===== config.mk =====
export PLATFORM = asap7
export DESIGN_NAME = prog_watch
export DESIGN_NICKNAME = d
export VERILOG_FILES = /design/src/rtl/watch_pkg.sv /design/src/rtl/bcd_digit_counter.sv /design/src/rtl/prog_watch.sv
export SDC_FILE = /design/constraint.sdc
export NUM_CORES = 1
export LEC_CHECK = 0
export BUFFER_PORTS_ARGS = -buffer_cell BUFx2_ASAP7_75t_R
export CORE_ASPECT_RATIO = 1.1
export CORE_MARGIN = 1
export CORE_UTILIZATION = 55
export CORNER = BC
export CTS_CLUSTER_SIZE = 8
export DETAILED_ROUTE_END_ITERATION = 7
export HOLD_SLACK_MARGIN = 10.0
export PLACE_DENSITY = 0.78
export SYNTH_ARGS = -nofsm -noshare
export SYNTH_HDL_FRONTEND = slang
export SYNTH_SLANG_ARGS = --single-unit

===== constraint.sdc =====
# times in ps, capacitances in fF
create_clock -name clk -period 250 [get_ports clk]
set_input_delay 25 -clock clk [delete_from_list [all_inputs] [get_ports clk]]
set_output_delay 25 -clock clk [all_outputs]
set_load 2 [all_outputs]

===== src/rtl/watch_pkg.sv =====
// Shared state enum, BCD digit type and wrap constants for prog_watch.
// The alarm-setting states exist only when PROG_WATCH_ALARM_EN is defined.
package watch_pkg;

  typedef enum logic [2:0] {
    ST_IDLE,
    ST_RUN,
    ST_PAUSE,
    ST_SET_HR,
    ST_SET_MIN
`ifdef PROG_WATCH_ALARM_EN
    , ST_SET_AL_HR
    , ST_SET_AL_MIN
`endif
  } state_t;

  typedef logic [3:0] bcd_t;

  localparam logic [7:0] MIN_WRAP  = 8'h59;
  localparam logic [7:0] HR24_WRAP = 8'h23;
  localparam logic [7:0] HR12_WRAP = 8'h12;

  // Two-digit BCD increment that jumps to wrap_to after reaching top.
  function automatic logic [7:0] bcd2_step(input logic [7:0] v, input logic [7:0] top,
                                           input logic [7:0] wrap_to);
    if (v == top) return wrap_to;
    if (v[3:0] == 4'd9) return {v[7:4] + 4'd1, 4'd0};
    return {v[7:4], v[3:0] + 4'd1};
  endfunction

  function automatic logic [7:0] hr_step(input logic [7:0] h, input logic mode24);
    return mode24 ? bcd2_step(h, HR24_WRAP, 8'h00) : bcd2_step(h, HR12_WRAP, 8'h01);
  endfunction

endpackage


===== src/rtl/bcd_digit_counter.sv =====
// Single BCD digit counting 0..MOD-1 with clear, load and carry-out.
module bcd_digit_counter #(
  parameter int         MOD     = 10,
  parameter logic [3:0] RST_VAL = 4'd0
) (
  input  logic       clk,
  input  logic       reset,
  input  logic       clear,
  input  logic       load,
  input  logic [3:0] load_val,
  input  logic       inc,
  output logic [3:0] value,
  output logic       carry
);

  assign carry = inc && (value == 4'(MOD - 1));

  always_ff @(posedge clk or negedge reset) begin
    if (!reset)     value <= RST_VAL;
    else if (clear) value <= '0;
    else if (load)  value <= load_val;
    else if (inc)   value <= carry ? 4'd0 : value + 4'd1;
  end

endmodule


===== src/rtl/prog_watch.sv =====
// Programmable BCD watch: run/pause/set FSM, minute prescaler, 12h/24h display.
// Alarm registers and alarm-setting states are compiled in by PROG_WATCH_ALARM_EN.
//   state         | meaning
//   ST_IDLE       | after reset, clock stopped
//   ST_RUN        | prescaler counting, minute ticks advance time
//   ST_PAUSE      | stopped, prescaler held
//   ST_SET_HR     | field_inc advances hour
//   ST_SET_MIN    | field_inc advances minute (no hour carry)
//   ST_SET_AL_HR  | field_inc advances alarm hour
//   ST_SET_AL_MIN | field_inc advances alarm minute
module prog_watch #(
  parameter int TICK_DIV = 60,
  parameter int MODE24   = 0
) (
  input  logic       clk,
  input  logic       reset,
  input  logic       start_resume,
  input  logic       stop,
  input  logic       set_time,
  input  logic       field_inc,
  input  logic       set_alarm,
  output logic [3:0] hr1,
  output logic [3:0] hr0,
  output logic [3:0] min1,
  output logic [3:0] min0,
  output logic       pm,
  output logic       daypass,
  output logic       running,
  output logic       alarm
);
  import watch_pkg::*;

  localparam int PW  = $clog2(TICK_DIV);
  localparam bit M24 = (MODE24 != 0);

  state_t        state, state_nxt;
  logic [PW-1:0] presc;
  logic          tick, in_set, min_step, hour_step, hr_wrap, hr_clr;
  logic          min0_c, min1_c, hr0_c, unused_hr1_c;
  logic [7:0]    cur_hr, cur_min;

  assign cur_hr    = {hr1, hr0};
  assign cur_min   = {min1, min0};
  assign tick      = (state == ST_RUN) && (presc == PW'(TICK_DIV - 1));
  assign min_step  = tick || (state == ST_SET_MIN && field_inc);
  assign hour_step = (tick && min1_c) || (state == ST_SET_HR && field_inc);
  assign hr_wrap   = (cur_hr == (M24 ? HR24_WRAP : HR12_WRAP));
  assign hr_clr    = hour_step && hr_wrap;

`ifdef PROG_WATCH_ALARM_EN
  assign in_set = state inside {ST_SET_HR, ST_SET_MIN, ST_SET_AL_HR, ST_SET_AL_MIN};
`else
  assign in_set = state inside {ST_SET_HR, ST_SET_MIN};
`endif

  bcd_digit_counter #(.MOD(10), .RST_VAL(4'd0)) u_min0 (
    .clk(clk), .reset(reset), .clear(1'b0), .load(1'b0), .load_val(4'd0),
    .inc(min_step), .value(min0), .carry(min0_c));

  bcd_digit_counter #(.MOD(6), .RST_VAL(4'd0)) u_min1 (
    .clk(clk), .reset(reset), .clear(1'b0), .load(1'b0), .load_val(4'd0),
    .inc(min0_c), .value(min1), .carry(min1_c));

  // 24h wraps 23 -> 00 by clearing; 12h wraps 12 -> 01 by loading the units digit.
  bcd_digit_counter #(.MOD(10), .RST_VAL(M24 ? 4'd0 : 4'd2)) u_hr0 (
    .clk(clk), .reset(reset), .clear(hr_clr && M24), .load(hr_clr && !M24), .load_val(4'd1),
    .inc(hour_step && !hr_wrap), .value(hr0), .carry(hr0_c));

  bcd_digit_counter #(.MOD(M24 ? 3 : 2), .RST_VAL(M24 ? 4'd0 : 4'd1)) u_hr1 (
    .clk(clk), .reset(reset), .clear(hr_clr), .load(1'b0), .load_val(4'd0),
    .inc(hr0_c), .value(hr1), .carry(unused_hr1_c));

  always_comb begin
    state_nxt = state;
    case (state)
      ST_IDLE, ST_PAUSE: begin
        if (start_resume && !stop) state_nxt = ST_RUN;
        else if (set_time)         state_nxt = ST_SET_HR;
`ifdef PROG_WATCH_ALARM_EN
        else if (set_alarm)        state_nxt = ST_SET_AL_HR;
`endif
      end
      ST_RUN:     if (stop)     state_nxt = ST_PAUSE;
      ST_SET_HR:  if (set_time) state_nxt = ST_SET_MIN;
      ST_SET_MIN: if (set_time) state_nxt = ST_PAUSE;
`ifdef PROG_WATCH_ALARM_EN
      ST_SET_AL_HR:  if (set_alarm) state_nxt = ST_SET_AL_MIN;
      ST_SET_AL_MIN: if (set_alarm) state_nxt = ST_PAUSE;
`endif
      default: state_nxt = ST_IDLE;
    endcase
  end

  always_ff @(posedge clk or negedge reset) begin
    if (!reset) begin
      state   <= ST_IDLE;
      presc   <= '0;
      running <= 1'b0;
      daypass <= 1'b0;
      pm      <= 1'b0;
    end else begin
      state   <= state_nxt;
      running <= (state_nxt == ST_RUN);
      if (in_set)               presc <= '0;
      else if (state == ST_RUN) presc <= tick ? '0 : presc + PW'(1);
      daypass <= tick && min1_c && (M24 ? hr_wrap : (pm && cur_hr == 8'h11));
      if (!M24 && hour_step && cur_hr == 8'h11) pm <= !pm;
    end
  end

`ifdef PROG_WATCH_ALARM_EN
  logic [7:0] al_hr, al_min, nxt_hr, nxt_min;
  logic       al_pm, nxt_pm;

  // Time the current tick is about to produce, so the alarm lines up with the display.
  always_comb begin
    nxt_min = bcd2_step(cur_min, MIN_WRAP, 8'h00);
    nxt_hr  = cur_hr;
    nxt_pm  = pm;
    if (cur_min == MIN_WRAP) begin
      nxt_hr = hr_step(cur_hr, M24);
      nxt_pm = pm ^ (!M24 && cur_hr == 8'h11);
    end
  end

  always_ff @(posedge clk or negedge reset) begin
    if (!reset) begin
      al_hr  <= M24 ? 8'h00 : 8'h12;
      al_min <= 8'h00;
      al_pm  <= 1'b0;
      alarm  <= 1'b0;
    end else begin
      alarm <= tick && ({nxt_hr, nxt_min, nxt_pm} == {al_hr, al_min, al_pm});
      if (state == ST_SET_AL_HR && field_inc) begin
        al_hr <= hr_step(al_hr, M24);
        if (!M24 && al_hr == 8'h11) al_pm <= !al_pm;
      end
      if (state == ST_SET_AL_MIN && field_inc) al_min <= bcd2_step(al_min, MIN_WRAP, 8'h00);
    end
  end
`else
  logic unused_set_alarm;
  assign unused_set_alarm = set_alarm;
  assign alarm = 1'b0;
`endif

endmodule


## Yosys cells after proc, flatten, opt, wreduce, memory -nomap -nowiden

Index checks and enable logic that the tools add are counted.

| operators by class | value |
|---|---|
| add/subtract/negate cells | 5 |
| equal/unequal tests | 12 |
| muxes and demuxes | 17 |
| reductions and logical operators | 25 |

Operator list:

| cell | number |
|---|---|
| $mux W4 | 8 |
| $mux W6 | 3 |
| $add A4 B1 Y4 const B | 4 |
| $eq A8 B5 Y1 const B | 2 |
| $mux W3 | 5 |
| $logic_and A1 B1 Y1 | 14 |
| $pmux W3 S4 | 1 |
| $eq A4 B4 Y1 const B | 2 |
| $reduce_bool A2 Y1 | 4 |
| $add A6 B1 Y6 const B | 1 |
| $eq A3 B1 Y1 const B | 2 |
| $eq A3 B2 Y1 const B | 2 |
| $eq A6 B6 Y1 const B | 1 |
| $eq A4 B1 Y1 const B | 1 |
| $eq A4 B3 Y1 const B | 1 |
| $eq A3 B3 Y1 const B | 1 |
| $logic_not A1 Y1 | 3 |
| $logic_not A3 Y1 | 1 |
| $logic_or A1 B1 Y1 | 2 |
| $reduce_or A2 Y1 | 1 |

| word-level totals | value |
|---|---|
| register bits after elaboration | 28 |
| input bits | 7 |
| output and inout port bits | 20 |

## Logic depth before layout (Yosys ltp)

Gate-level depths: netlist (run 1).

| depth | value |
|---|---|
| word-level depth | 13 |
| gate-level depth with buffers | 7 |
| mapped depth without buffers | 5 |

## Modules after synthesis

A second synthesis (run 1) with hierarchy kept.

| second synthesis, totals | value |
|---|---|
| cells, all modules | 235 |
| area total of the unflattened synthesis | 29.641 sq um |

Modules (own cells, without submodules):

| module | instances | cells an instance | area each (sq um) | sequential area each (sq um) |
|---|---|---|---|---|
| prog_watch | 1 | 97 | 11.999 | 4.549 |
| bcd_digit_counter (u_hr0 ...) | 2 | 36 | 4.432 | 1.516 |
| bcd_digit_counter (u_hr1) | 1 | 35 | 4.738 | 1.516 |
| bcd_digit_counter (u_min1) | 1 | 31 | 4.039 | 1.516 |

## Least setup slack after synthesis (run 1)

No wires, ideal clock.

| timing | value |
|---|---|
| path kind | register to register |
| from | register presc[0] |
| to | register u_hr0.value[0] |
| setup time | 14.7 ps |
| arrival time | 184.6 ps |
| data required time | 235.3 ps |
| path slack | 50.7 ps |
| cell stages (with the launch flop) | 7 |
| buffers on the path | 1 |
| period minus slack after synthesis | 199.3 ps |
| path through | DFFASRHQNx1 OR4x1 OR3x2 OR3x1 BUFx6f NAND2x1 XNOR2x2 |

| on the way | value |
|---|---|
| word-level cells in the longest chain between the ends | 12 |

RTL lines:

| what | RTL line | text |
|---|---|---|
| start, declared | prog_watch.sv:37 | `logic [PW-1:0] presc;` |
| start signal, assigned | prog_watch.sv:105 | `else if (state == ST_RUN) presc <= tick ? '0 : presc + PW'(1);` |
| $eq A6 B6 Y1 * | prog_watch.sv:44 | `assign tick = (state == ST_RUN) && (presc == PW'(TICK_DIV - 1));` |
| $logic_and A1 B1 Y1 * | prog_watch.sv:44 |  |
| $logic_or A1 B1 Y1 | prog_watch.sv:45 | `assign min_step = tick \|\| (state == ST_SET_MIN && field_inc);` |
| $logic_and A1 B1 Y1 (2 in a row) | bcd_digit_counter.sv:16 | `assign carry = inc && (value == 4'(MOD - 1));` |
| $logic_and A1 B1 Y1 * | prog_watch.sv:46 | `assign hour_step = (tick && min1_c) \|\| (state == ST_SET_HR && field_inc);` |
| $logic_or A1 B1 Y1 * | prog_watch.sv:46 |  |
| $logic_and A1 B1 Y1 | prog_watch.sv:67 | `.inc(hour_step && !hr_wrap), .value(hr0), .carry(hr0_c));` |
| $logic_and A1 B1 Y1 | bcd_digit_counter.sv:16 |  |
| $mux W4 (2 in a row) | bcd_digit_counter.sv:22 | `else if (inc) value <= carry ? 4'd0 : value + 4'd1;` |
| $mux W4 | bcd_digit_counter.sv:21 | `else if (load) value <= load_val;` |
| end signal, assigned | bcd_digit_counter.sv:21 |  |
| end signal, assigned | bcd_digit_counter.sv:22 |  |
| end, declared | bcd_digit_counter.sv:12 | `output logic [3:0] value,` |

Mark *: on every way between the ends. The rest lies on a longest branch, timed or not. The select of a mux whose other input is x is not followed.
A chain may end at the register's enable or synchronous reset.

## Worst setup path in the final report (run 1)

| timing | value |
|---|---|
| from | register presc[4] |
| to | register u_hr0.value[0] |

Same word-level chain as after synthesis.

==> out/summary.md, run 1 <==
The worst hold path belongs to the class in -> reg. The floorplan die height was 9.14 um; the effective utilization at floorplan was 0.565. Critical register-to-register path endpoint: u_hr0.value[0]$_DFFE_PN0P_. TritonCTS built the clock tree. The number of global-route vias before repair was 1651; the core area was 45.1 um2.

The run gives 278 ps as the required time of the critical path. The first global-routing pass estimated 712 um of wire. The post-route clock skew was 3.87 ps; the cell area after placement was 29.6 um2. The area fraction of the dominant cell type after synthesis was 0.417; the routability congestion estimate from global placement was 0.514. For this run, the leading register cell type out of synthesis is DFFASRHQNx1. The global-route usage over all layers was 0.0699; the number of inserted filler cells in the final layout was 254. The kind of start point of the critical path is a flip-flop.

After detailed placement, the design holds a cell count of 278. After layout, the minimum clock period comes to 226 ps. By startpoint and endpoint, the worst setup path is classified as reg -> reg. For the highest ir drop seen on vdd, the log shows 4.70 mV. The analysis attributes to cell leakage a power of 15.3 nW. In this run the core area contains 26 standard-cell rows. For the overall power of the completed layout, the log shows 718 uW.

The layout-stage area growth over the synthesis result works out to 19.8%. Measured along the x axis, the die boundary spans 8.49 um. Synthesis instantiated 35 different standard cells from the library. The share of the clock period used by the worst path after layout is 0.904. After synthesis, the most frequently instantiated cells are DFFASRHQNx1 (28), INVx1 (25), AO21x1 (19). The worst setup path is captured at a flip-flop.

A synthesized cell averages 0.143 um2. In this run the remaining antenna-violating nets after routing total 0. Once layout is complete, the cells apart from fillers number 289. The launching element of the worst setup path was presc[4]$_DFFE_PN0P_. The tools report the number of slew-limit violations in the final report as 0. The clock tree root buffer cell is BUFx2.

Largest net degree at the start of global routing: 16. The run gives 0.116 as the share of total power in the clock network. The share of flip-flops with an asynchronous set or reset after synthesis is 1.00, and the proportion of synthesized chip area in sequential cells is 0.417. The power share of the sequential group was 0.382. The longest clock path from root to sink contains 2 buffers.

Wires add up to 410 um. Start of the worst register-to-register path: presc[4]$_DFFE_PN0P_. The routed length per instance is 1.42 um. Setup repair after global routing left no endpoint under its margin.

For flop-to-flop paths, the worst setup slack is 24 ps. The analysis attributes to net switching a power of 294 uW. The cell-internal power is 423 uW. Share of final-layout standard cells stronger than drive strength 1: 0.321. The worst endpoint data arrival time was 254 ps.

By area the synthesized netlist is led by DFFASRHQNx1 (42%), AO21x1 (6.5%), AO211x2 (4.6%). At the pin with the least slew margin, the transition time is 54.9 ps. Across all layers, the routed design uses 1728 vias. Summed over all nets, the half-perimeter wirelength after detailed placement is 314 um. The combinational cell fraction of total power was 0.502. After detailed routing, the number of vias per cell comes to 5.98. The tool flagged a number of max-cap violations equal to 0. The net count of the finished layout is 245.

The number of hold violations in the final report is 0, and the count of TritonRoute iterations in the first routing pass is 4. Of all nets on the critical path, the largest fanout is 9. Clock latency on the worst-skew pair, taken at its later pin, is 38 ps. The relative slew slack was 0.828. The CTS H-tree depth came out at 1. For this run, the top clock speed supported by timing is 4420 MHz. The number of buffers added by the clock tree synthesis step was 3; the areal power density over the cells was 23500 nW/um2.

Among all cell types in the netlist, the one instantiated most often is DFFASRHQNx1. The first routing iteration left 29 violations. The switching part of the total power works out to 0.410.

The clock net sink count came out at 28. With fillers left out, the area of the finished cells amounts to 30.5 um2. The cell area that synthesis handed to floorplanning was 25.5 um2. During placement, the flow inserted port buffers numbering 24.

27 I/O pins were placed. The detailed-route DRC error count came out at 0. Following the worst setup path forward leads to its endpoint at u_hr0.value[0]$_DFFE_PN0P_.

The number of antenna diodes in the final layout is 0. Buffers added to address setup during post-CTS repair amount to 0. The count of yosys warnings during synthesis was 1; the clock transition at the register clock pins on the worst setup and hold paths after CTS was 33 ps. The die covers 77.6 um2.

The number of synthesized register bits is 28, and the number of cells traversed by the worst register-to-register path is 5. Summed over all instances, the cell type with the most area after synthesis is DFFASRHQNx1. Synthesis handed over a netlist of 178 instances. For the global route total overflow, the log shows 0.

The flow ran to the end, and the final reports show no timing, DRC or antenna violations. Adding up every negative setup slack in the final design gives 0 ps. Setup violations remaining at the end of the flow were counted as 0.
-- metal layers --
metal / routed length, um / GRT usage
M4: 36 / 0.0194
M7: 0 / 0
M6: 0 / 0
M2: 140 / 0.153
M3: 220 / 0.144
M5: 12 / 0.0238
-- registers in the layout, indices dropped and copies added (netlist names) --
name          cells
running           1
daypass           1
u_min0.value      4
presc             6
u_min1.value      4
state             3
u_hr0.value       4
pm                1
u_hr1.value       4
-- logic make-up (layout without fill, tap and decap cells) --
| group | count (synthesis) | count (layout) | synth area share |
|---|---|---|---|
| and+or+nand+nor | 53 | 53 | 0.197 |
| AOI/OAI and AO/OA | 48 | 48 | 0.230 |
| buffers and inverters | 35 | 67 | 0.0750 |
| DFF | 28 | 28 | 0.417 |
| xor gates and xnor gates | 12 | 12 | 0.0784 |
| other | 2 | 29 | 0.00343 |
-- cells in the final DEF (no fill, tap or decap), drive strengths merged --
master     synthesis  routed
AND2               6       6
AND3               9       9
AND4               1       1
AO21              19      19
AO211              5       5
AO22               4       4
AO32               2       2
AOI211             3       3
AOI221             1       1
BUF                6      38
DFFASRHQN         28      28
INV               29      29
NAND2             10      10
NOR2               2       2
NOR3               1       1
OA21               7       7
OA211              1       1
OAI21              6       6
OR2                5       5
OR3               10      10
OR4                5       5
OR5                4       4
TIEHI              1      28
TIELO              1       1
XNOR2             11      11
XOR2               1       1
-- power groups by stage --
stage / sequential [mW] / combinational [mW] / clock [mW]
after floorplan: 0.266 / 0.306 / 0
after global placement: 0.278 / 0.356 / 0
after detailed placement: 0.279 / 0.358 / 0
after CTS: 0.274 / 0.362 / 0.0854
after global routing: 0.279 / 0.378 / 0.0889
final: 0.274 / 0.361 / 0.0834
-- stage by stage --
stage | setup slack [ps] | util | hold slack, ps
6_report | 23.9 | 0.676 | 13.3
5_1_grt | 17.5 | 0.676 | 12.3
4_1_cts | 25.2 | 0.676 | 13.2
3_5_place_dp | 28.6 | 0.656 | 35.8
3_3_place_gp | 30.7 | 0.656 | 35.6
2_1_floorplan | 50.7 | - | -0.792
-- timing repair --
item	in CTS	in global routing
endpoints found under the hold margin	28	0
gates resized for setup	0	0
hold buffers	7	0
-- cell type report --
class	count	area [um2]	share of cell area
tap	52	1.52	0.0497
clock buffer	4	0.394	0.0129
inverter	29	1.34	0.0440
sequential	28	10.6	0.348
tie	29	1.27	0.0416
timing repair buffer	34	2.52	0.0827
multi-input combinational	113	12.9	0.421
-- worst max-delay path, cell delays in order (launching register included) --
cell and delay, ps:
DFFASRHQNx1 59, OR4x1 33, OR3x2 29, OR3x1 41, NAND2x1 27, XNOR2x2 25
-- worst min path at each step --
stage	endpoint	slack (ps)	from	cells after the start
after detailed placement	state[2]$_DFF_PN0_	36	set_time	2
after global placement	state[2]$_DFF_PN0_	36	set_time	2
after CTS	state[0]$_DFF_PN0_	13	stop	4
after global routing	state[0]$_DFF_PN0_	12	stop	4
after floorplan	u_hr0.value[1]$_DFFE_PN1P_	-0.8	reset	0
final	state[0]$_DFF_PN0_	13	stop	4
Note: power is estimated with default switching activity, not from simulation.
==> inputs of run 2 (changes only) <==
- CTS_CLUSTER_SIZE: 8 -> 30
- SETUP_SLACK_MARGIN: not set -> 15.0
- clock period: 250 -> 270 ps (I/O delays scaled with it)
==> out/summary.md, run 2 (same netlist as run 1, synthesis figures left out) <==
The run finished with clean final reports. Routability congestion estimate from global placement: 0.504 (-2.0%). The tools report the count of TritonRoute iterations in the first routing pass as 2 (-2). The logs give 0 ps (unchanged) for the setup TNS after final layout and 0.0200 (+0.000554) for the global routing usage on M4.

The quantity of gates resized following cts is 0 (unchanged). M2 is the most crowded layer. The tools report the number of buffers between clock root and the deepest sink as 2 (unchanged).

STA classifies the critical path endpoint as a flip-flop. Setup repair after global routing left no endpoint under its margin. Ranked by flip-flop count, first place goes to presc.

The critical path is of the reg -> reg type. The number of buffers added by the clock tree synthesis step is 3 (unchanged). For the net count reported at finish, the log shows 242 (-1.2%). The floorplan die height was 9.14 um (unchanged). The antenna diode count is 0 (unchanged), and the minimum period implied by the final worst setup slack is 228 ps (+1.67 ps). For the detailed-route DRC error count, the log shows 0 (unchanged). For the total setup buffers inserted after CTS, the log shows 0 (unchanged). For the initial detailed-routing violation count, the log shows 24 (-17%). The tools report the final setup slack of the worst path as 42.2 ps (+18.3 ps). For the clock net sink count, the log shows 28 (unchanged). The M2 global-route usage is 0.150 (-0.00330).

The worst setup path is launched from a flip-flop. The logs give 1631 (-1.2%) for the number of global-route vias before repair and 0.141 (-0.00319) for the global routing usage on M3. The required time of the critical path is 296 ps (+18 ps). The worst-margin pin slew was 88.0 ps (+33.1 ps). TritonCTS built the clock tree. The logs give 26 (unchanged) for the cell row count and 45.1 um2 (unchanged) for the core area. The post-route clock skew was 4.30 ps (+0.431 ps).

The largest net degree at the start of global routing is 28 (+12). The routed length per instance came out at 1.42 um (-0.18%). Detailed-route wire length: 405 um (-1.2%). The highest ir drop seen on vdd was 4.30 mV (-8.4%); the area enclosed by the die boundary was 77.6 um2 (unchanged).

The worst slack at placement is 48.4 ps (+19.8 ps), and the overall power of the completed layout is 657 uW (-8.4%). The logs give 0.725 (-0.103) for the relative slew slack and 4390 MHz (-0.73%) for the fmax. The remaining antenna violation count was 0 (unchanged); the die width was 8.49 um (unchanged).

The count of buffers inserted at the top-level ports is 24 (unchanged). For the wire length of the first global-routing pass, the log shows 689 um (-3.2%). The max-cap check violation count came out at 0 (unchanged). The share of the clock period used by the worst path after layout was 0.844 (-0.0608); the clock network latency to the later pin of the worst-skew pair was 38 ps (about the same). The tools report the final setup violation count as 0 (unchanged). The number of vias per cell was 6.05 (+1.1%); the number of flip-flops under the largest register name was 6 (unchanged).

The share of final-layout standard cells stronger than drive strength 1 is 0.312 (-0.00871), and the leakage power of the design is 15.1 nW (-1.5%). The clock transition at the register clock pins on the worst setup and hold paths after CTS is 32 ps (about the same). The tools report the global-route usage over all layers as 0.0672 (-0.00272). The clock tree root buffer cell was BUFx2. Areal power density over the cells: 21700 nW/um2 (-7.7%). In the layout the commonest cells are BUFx2 (33), DFFASRHQNx1 (28), TIEHIx1 (28), INVx1 (25), AO21x1 (19). The total number of vias was 1729 (+0.058%); the worst endpoint data arrival time was 254 ps (about the same). Largest fanout of any net on the critical path: 9 (unchanged).

The layout-stage area growth over the synthesis result came out at 18.8%. The CTS H-tree depth was 1 (unchanged). The post-detailed-placement half-perimeter wirelength came out at 310 um (-1.3%). The tools report the worst hold margin as 17.2 ps (+3.90 ps). The effective utilization at floorplan is 0.565 (unchanged), and the top-level I/O count is 27 (unchanged). The global route total overflow was 0 (unchanged); the number of hold violations in the final report was 0 (unchanged). The most frequent standard cell in the layout excluding fill and tap cells is BUFx2.

The path class of the tightest hold or removal check is in -> reg. For the number of slew-limit violations in the final report, the log shows 0 (unchanged).
## run 2: cell types whose count changed in the layout (fill, tap and decap cells not counted), sizes merged
cell,delta
BUF,-3
## run 2: per-layer routing
metal / part of all wire / wire (um)
M6: 0 / 0
M5: 0.020 / 8
M3: 0.54 / 218
M4: 0.069 / 28
M7: 0 / 0
M2: 0.37 / 149
## run 2: path summary, 6_finish.rpt
path | endpoint | depth (start not counted) | slack, ps | from
min reg2reg | u_hr0.value[3]$_DFFE_PN0P_ | 1 | 45 | u_hr0.value[3]$_DFFE_PN0P_
max reg2reg | u_hr0.value[0]$_DFFE_PN0P_ | 5 | 42 | presc[0]$_DFFE_PN0P_
min | state[0]$_DFF_PN0_ | 4 | 17 | stop
max in group asynchronous | u_min0.value[3]$_DFFE_PN0P_ | 4 | 200 | reset
max | u_hr0.value[0]$_DFFE_PN0P_ | 5 | 42 | presc[0]$_DFFE_PN0P_
min in group asynchronous | u_hr0.value[0]$_DFFE_PN0P_ | 3 | 20 | reset
## run 2: timing repair
action	CTS	global route
hold buffers	6	0
setup endpoints to repair	0	0
endpoints found under the hold margin	28	0
## run 2: power by group
group	internal (mW)	switching (mW)	total, mW
logic	0.158	0.160	0.318
registers	0.196	0.0660	0.262
clock network	0.0320	0.0456	0.0776
## run 2: final cells by class
| type | count | area (um2) |
|---|---|---|
| Timing Repair Buffer | 31 | 2.27 |
| Inverter | 29 | 1.34 |
| Sequential cell | 28 | 10.6 |
| Clock buffer | 4 | 0.394 |
| Tap cell | 52 | 1.52 |
| Fill cell | 255 | 14.8 |
| Tie cell | 29 | 1.27 |
| Multi-Input combinational cell | 113 | 12.9 |
## run 2: metrics by stage
stage                     instances  area, um2   util
after floorplan                 205       26.7      -
after global placement          276       29.4  0.653
after detailed placement        276       29.4  0.653
after CTS                       286       30.3  0.671
after global routing            286       30.3  0.671
final                           286       30.3  0.671
## run 2: critical path: stages, from the launching register on
cell and delay, ps:
DFFASRHQNx1 60, OR4x1 32, OR3x2 29, OR3x1 41, NAND2x1 27, XNOR2x2 25
==> inputs of run 3 (changes only) <==
- CORE_UTILIZATION: 55 -> 52
- PLACE_DENSITY: 0.78 -> 0.77
- clock period: 270 -> 195 ps (I/O delays scaled with it)
==> out/summary.md, run 3 (same netlist as run 1, synthesis figures left out) <==
The number of vias per cell is 6.03 (-0.33%). The global-route usage over all layers is 0.0716 (+0.00440), and the effective utilization at floorplan is 0.546 (-0.0184). The cell row count is 26 (unchanged). The worst register-to-register path begins at presc[1]$_DFFE_PN0P_. The routed length per instance was 1.41 um (-0.20%); the worst endpoint data arrival time was 215 ps (-39 ps).

The clock tree root buffer cell is BUFx2. The layout-stage area growth over the synthesis result was 30.1%. Leaving out fill and tap cells, the most frequent cell in the layout is BUFx2. The CTS H-tree depth was 1 (unchanged). The largest fanout of any net on the critical path was 5 (-4). The leakage power of the design was 18.4 nW (+22%). The total number of vias was 1910 (+10%). The tools report the largest net degree at the start of global routing as 18 (-36%). The power share of the sequential group is 0.321 (-0.078), and the count of TritonRoute iterations in the first routing pass is 4 (+2). The filler-free cell count of the finished design is 317 (+11%), and the share of final-layout standard cells stronger than drive strength 1 is 0.415 (+0.103). The net switching component of the power is 404 uW (+49%).

The classification of the worst setup path is reg -> reg. The tools report the worst hold endpoint as state[0]$_DFF_PN0_. The tightest min-delay check is of the in -> reg type.

The global routing usage on M3 was 0.161 (+0.0205). The flow ran to the end, and the final reports show no timing, DRC or antenna violations. The wire length of the first global-routing pass is 759 um (+10%), and the worst-case register-to-register setup slack is 6 ps (-37 ps). The share of the clock period used by the worst path after layout was 0.972 (+0.128). The number of hold violations in the final report was 0 (unchanged). The tools report the global route total overflow as 0 (unchanged).

The relative slew slack was 0.830 (+0.105). The endpoint type of the worst setup path is a flip-flop. The run gives 1.02 mW (+55%) as the overall power of the completed layout. The clock transition at the register clock pins on the worst setup and hold paths after CTS is 34 ps (+2 ps), and the number of placed instances with taps included is 296 (+7.2%). The antenna diode count came out at 0 (unchanged). The switching part of the total power is 0.397 (-0.0159), and the number of buffers between clock root and the deepest sink is 2 (unchanged). The startpoint identified for the worst hold timing path is stop.

Top-level I/O count: 27 (unchanged). The minimum period implied by the final worst setup slack is 189 ps (-38.3 ps). The cell-internal power is 615 uW (+59%), and the count of cells along the worst hold path is 4 (unchanged). The tools report the number of buffers added by the clock tree synthesis step as 3 (unchanged).

Areal power density over the cells: 30800 nW/um2 (+42%). The number of flip-flops under the largest register name was 6 (unchanged). For the max-cap check violation count, the log shows 0 (unchanged).

The floorplan die height is 9.34 um (+2.2%), and the detailed-route DRC error count is 0 (unchanged). The count of buffers inserted at the top-level ports came out at 24 (unchanged). The final design utilization was 0.710 (+0.0395). The tools report the area enclosed by the die boundary as 81.0 um2 (+4.4%). The share of total power in the clock network is 0.106 (-0.012). The tools report the highest ir drop seen on vdd as 6.28 mV (+46%). The tools report the kind of start point of the critical path as a flip-flop. Setup repair after global routing could not meet its margin everywhere.

The tools report the detailed-route wire length as 448 um (+11%). More flip-flops sit in one register than any other, and that register is presc. The post-detailed-placement half-perimeter wirelength came out at 335 um (+7.9%). The tools report the net count reported at finish as 273 (+13%).

The tools report the number of inserted filler cells in the final layout as 251 (-1.6%). The combinational cell fraction of total power came out at 0.573 (+0.090). TritonCTS built the clock tree.

The number of global-route vias before repair is 1780 (+9.1%), and the worst slack at placement is -2.70 ps (-51.1 ps). The post-route clock skew is 3.71 ps (-0.585 ps), and the worst hold margin is 13.2 ps (-3.96 ps). The tools report the final setup slack of the worst path as 5.54 ps (-36.7 ps).

The required time of the critical path was 220 ps (-76 ps); the initial detailed-routing violation count was 26 (+8.3%). For the clock network latency to the later pin of the worst-skew pair, the log shows 38 ps (about the same). The library cells used most frequently in the layout, excluding fill and tap cells, are BUFx2 (36), DFFASRHQNx1 (28), TIEHIx1 (28), BUFx3 (28), INVx1 (25).

The M2 global-route usage was 0.148 (-0.00197); the clock net sink count was 28 (unchanged). Remaining antenna violation count: 0 (unchanged). The final setup violation count was 0 (unchanged); the fmax was 5280 MHz (+20%).

The number of slew-limit violations in the final report is 0 (unchanged), and the worst-margin pin slew is 54.3 ps (-33.7 ps). Critical register-to-register path endpoint: u_min1.value[3]$_DFFE_PN0P_. The global routing usage on M4 was 0.0186 (-0.00134); the routability congestion estimate from global placement was 0.526 (+4.3%).

The number of cells traversed by the worst register-to-register path came out at 5 (unchanged). Die width: 8.67 um (+2.2%). Layer with the highest usage after global routing: M3.

For the core area, the log shows 46.6 um2 (+3.4%).
run 3: power groups by stage:
stage          sequential, mW  clock (mW)  combinational [mW]
2_1_floorplan           0.341           0               0.394
3_3_place_gp            0.332           0               0.531
3_5_place_dp            0.333           0               0.535
4_1_cts                 0.327       0.110               0.572
5_1_grt                 0.330       0.115               0.608
6_report                0.327       0.108               0.584
run 3: how the worst max path moves through the flow:
stage / endpoint / cells after the start / startpoint
finish: u_min1.value[3]$_DFFE_PN0P_ / 5 / presc[1]$_DFFE_PN0P_
CTS: u_min1.value[3]$_DFFE_PN0P_ / 5 / presc[1]$_DFFE_PN0P_
detailed placement: u_hr0.value[0]$_DFFE_PN0P_ / 5 / presc[1]$_DFFE_PN0P_
floorplan: pm$_DFFE_PN0P_ / 6 / presc[4]$_DFFE_PN0P_
global route: u_min1.value[3]$_DFFE_PN0P_ / 5 / presc[1]$_DFFE_PN0P_
global placement: u_hr0.value[0]$_DFFE_PN0P_ / 5 / presc[5]$_DFFE_PN0P_
run 3: area by class of cell:
class,count,area [um2],share of cell area
multi-input cells,114,13.1,0.397
inverters,29,1.34,0.0405
repair buffers,61,4.86,0.147
tie cells,29,1.27,0.0383
clock buffers,4,0.394,0.0119
flip-flops and latches,28,10.6,0.320
well taps,52,1.52,0.0458
run 3: what timing repair did:
action                                 CTS  global route
pin swaps                                9             8
hold buffers                             9             0
setup endpoints to repair               16            19
resized for setup                        4             1
endpoints found under the hold margin   13             0
setup buffers                            6             1
gates cloned                             1             0
run 3: layer usage:
layer / share of wire / wire (um) / vias up
M7: 0 / 0 / -
M6: 0 / 0 / 0
M5: 0.022 / 10 / 0
M4: 0.089 / 40 / 16
M3: 0.54 / 244 / 95
M2: 0.34 / 153 / 1051
M1: - / - / 748
run 3: critical path, cell delays in order (launching register included):
cell and delay [ps]:
DFFASRHQNx1 48, OR4x1 30, OR5x1 37, AO211x2 25, OR3x1 25, XNOR2x1 10
run 3: metrics by stage:
stage          instance area (um2)  setup TNS [ps]
4_1_cts                       33.0               0
3_5_place_dp                  31.3           -2.70
2_1_floorplan                 26.7               0
5_1_grt                       33.1               0
3_3_place_gp                  31.3           -1.91
6_report                      33.1               0
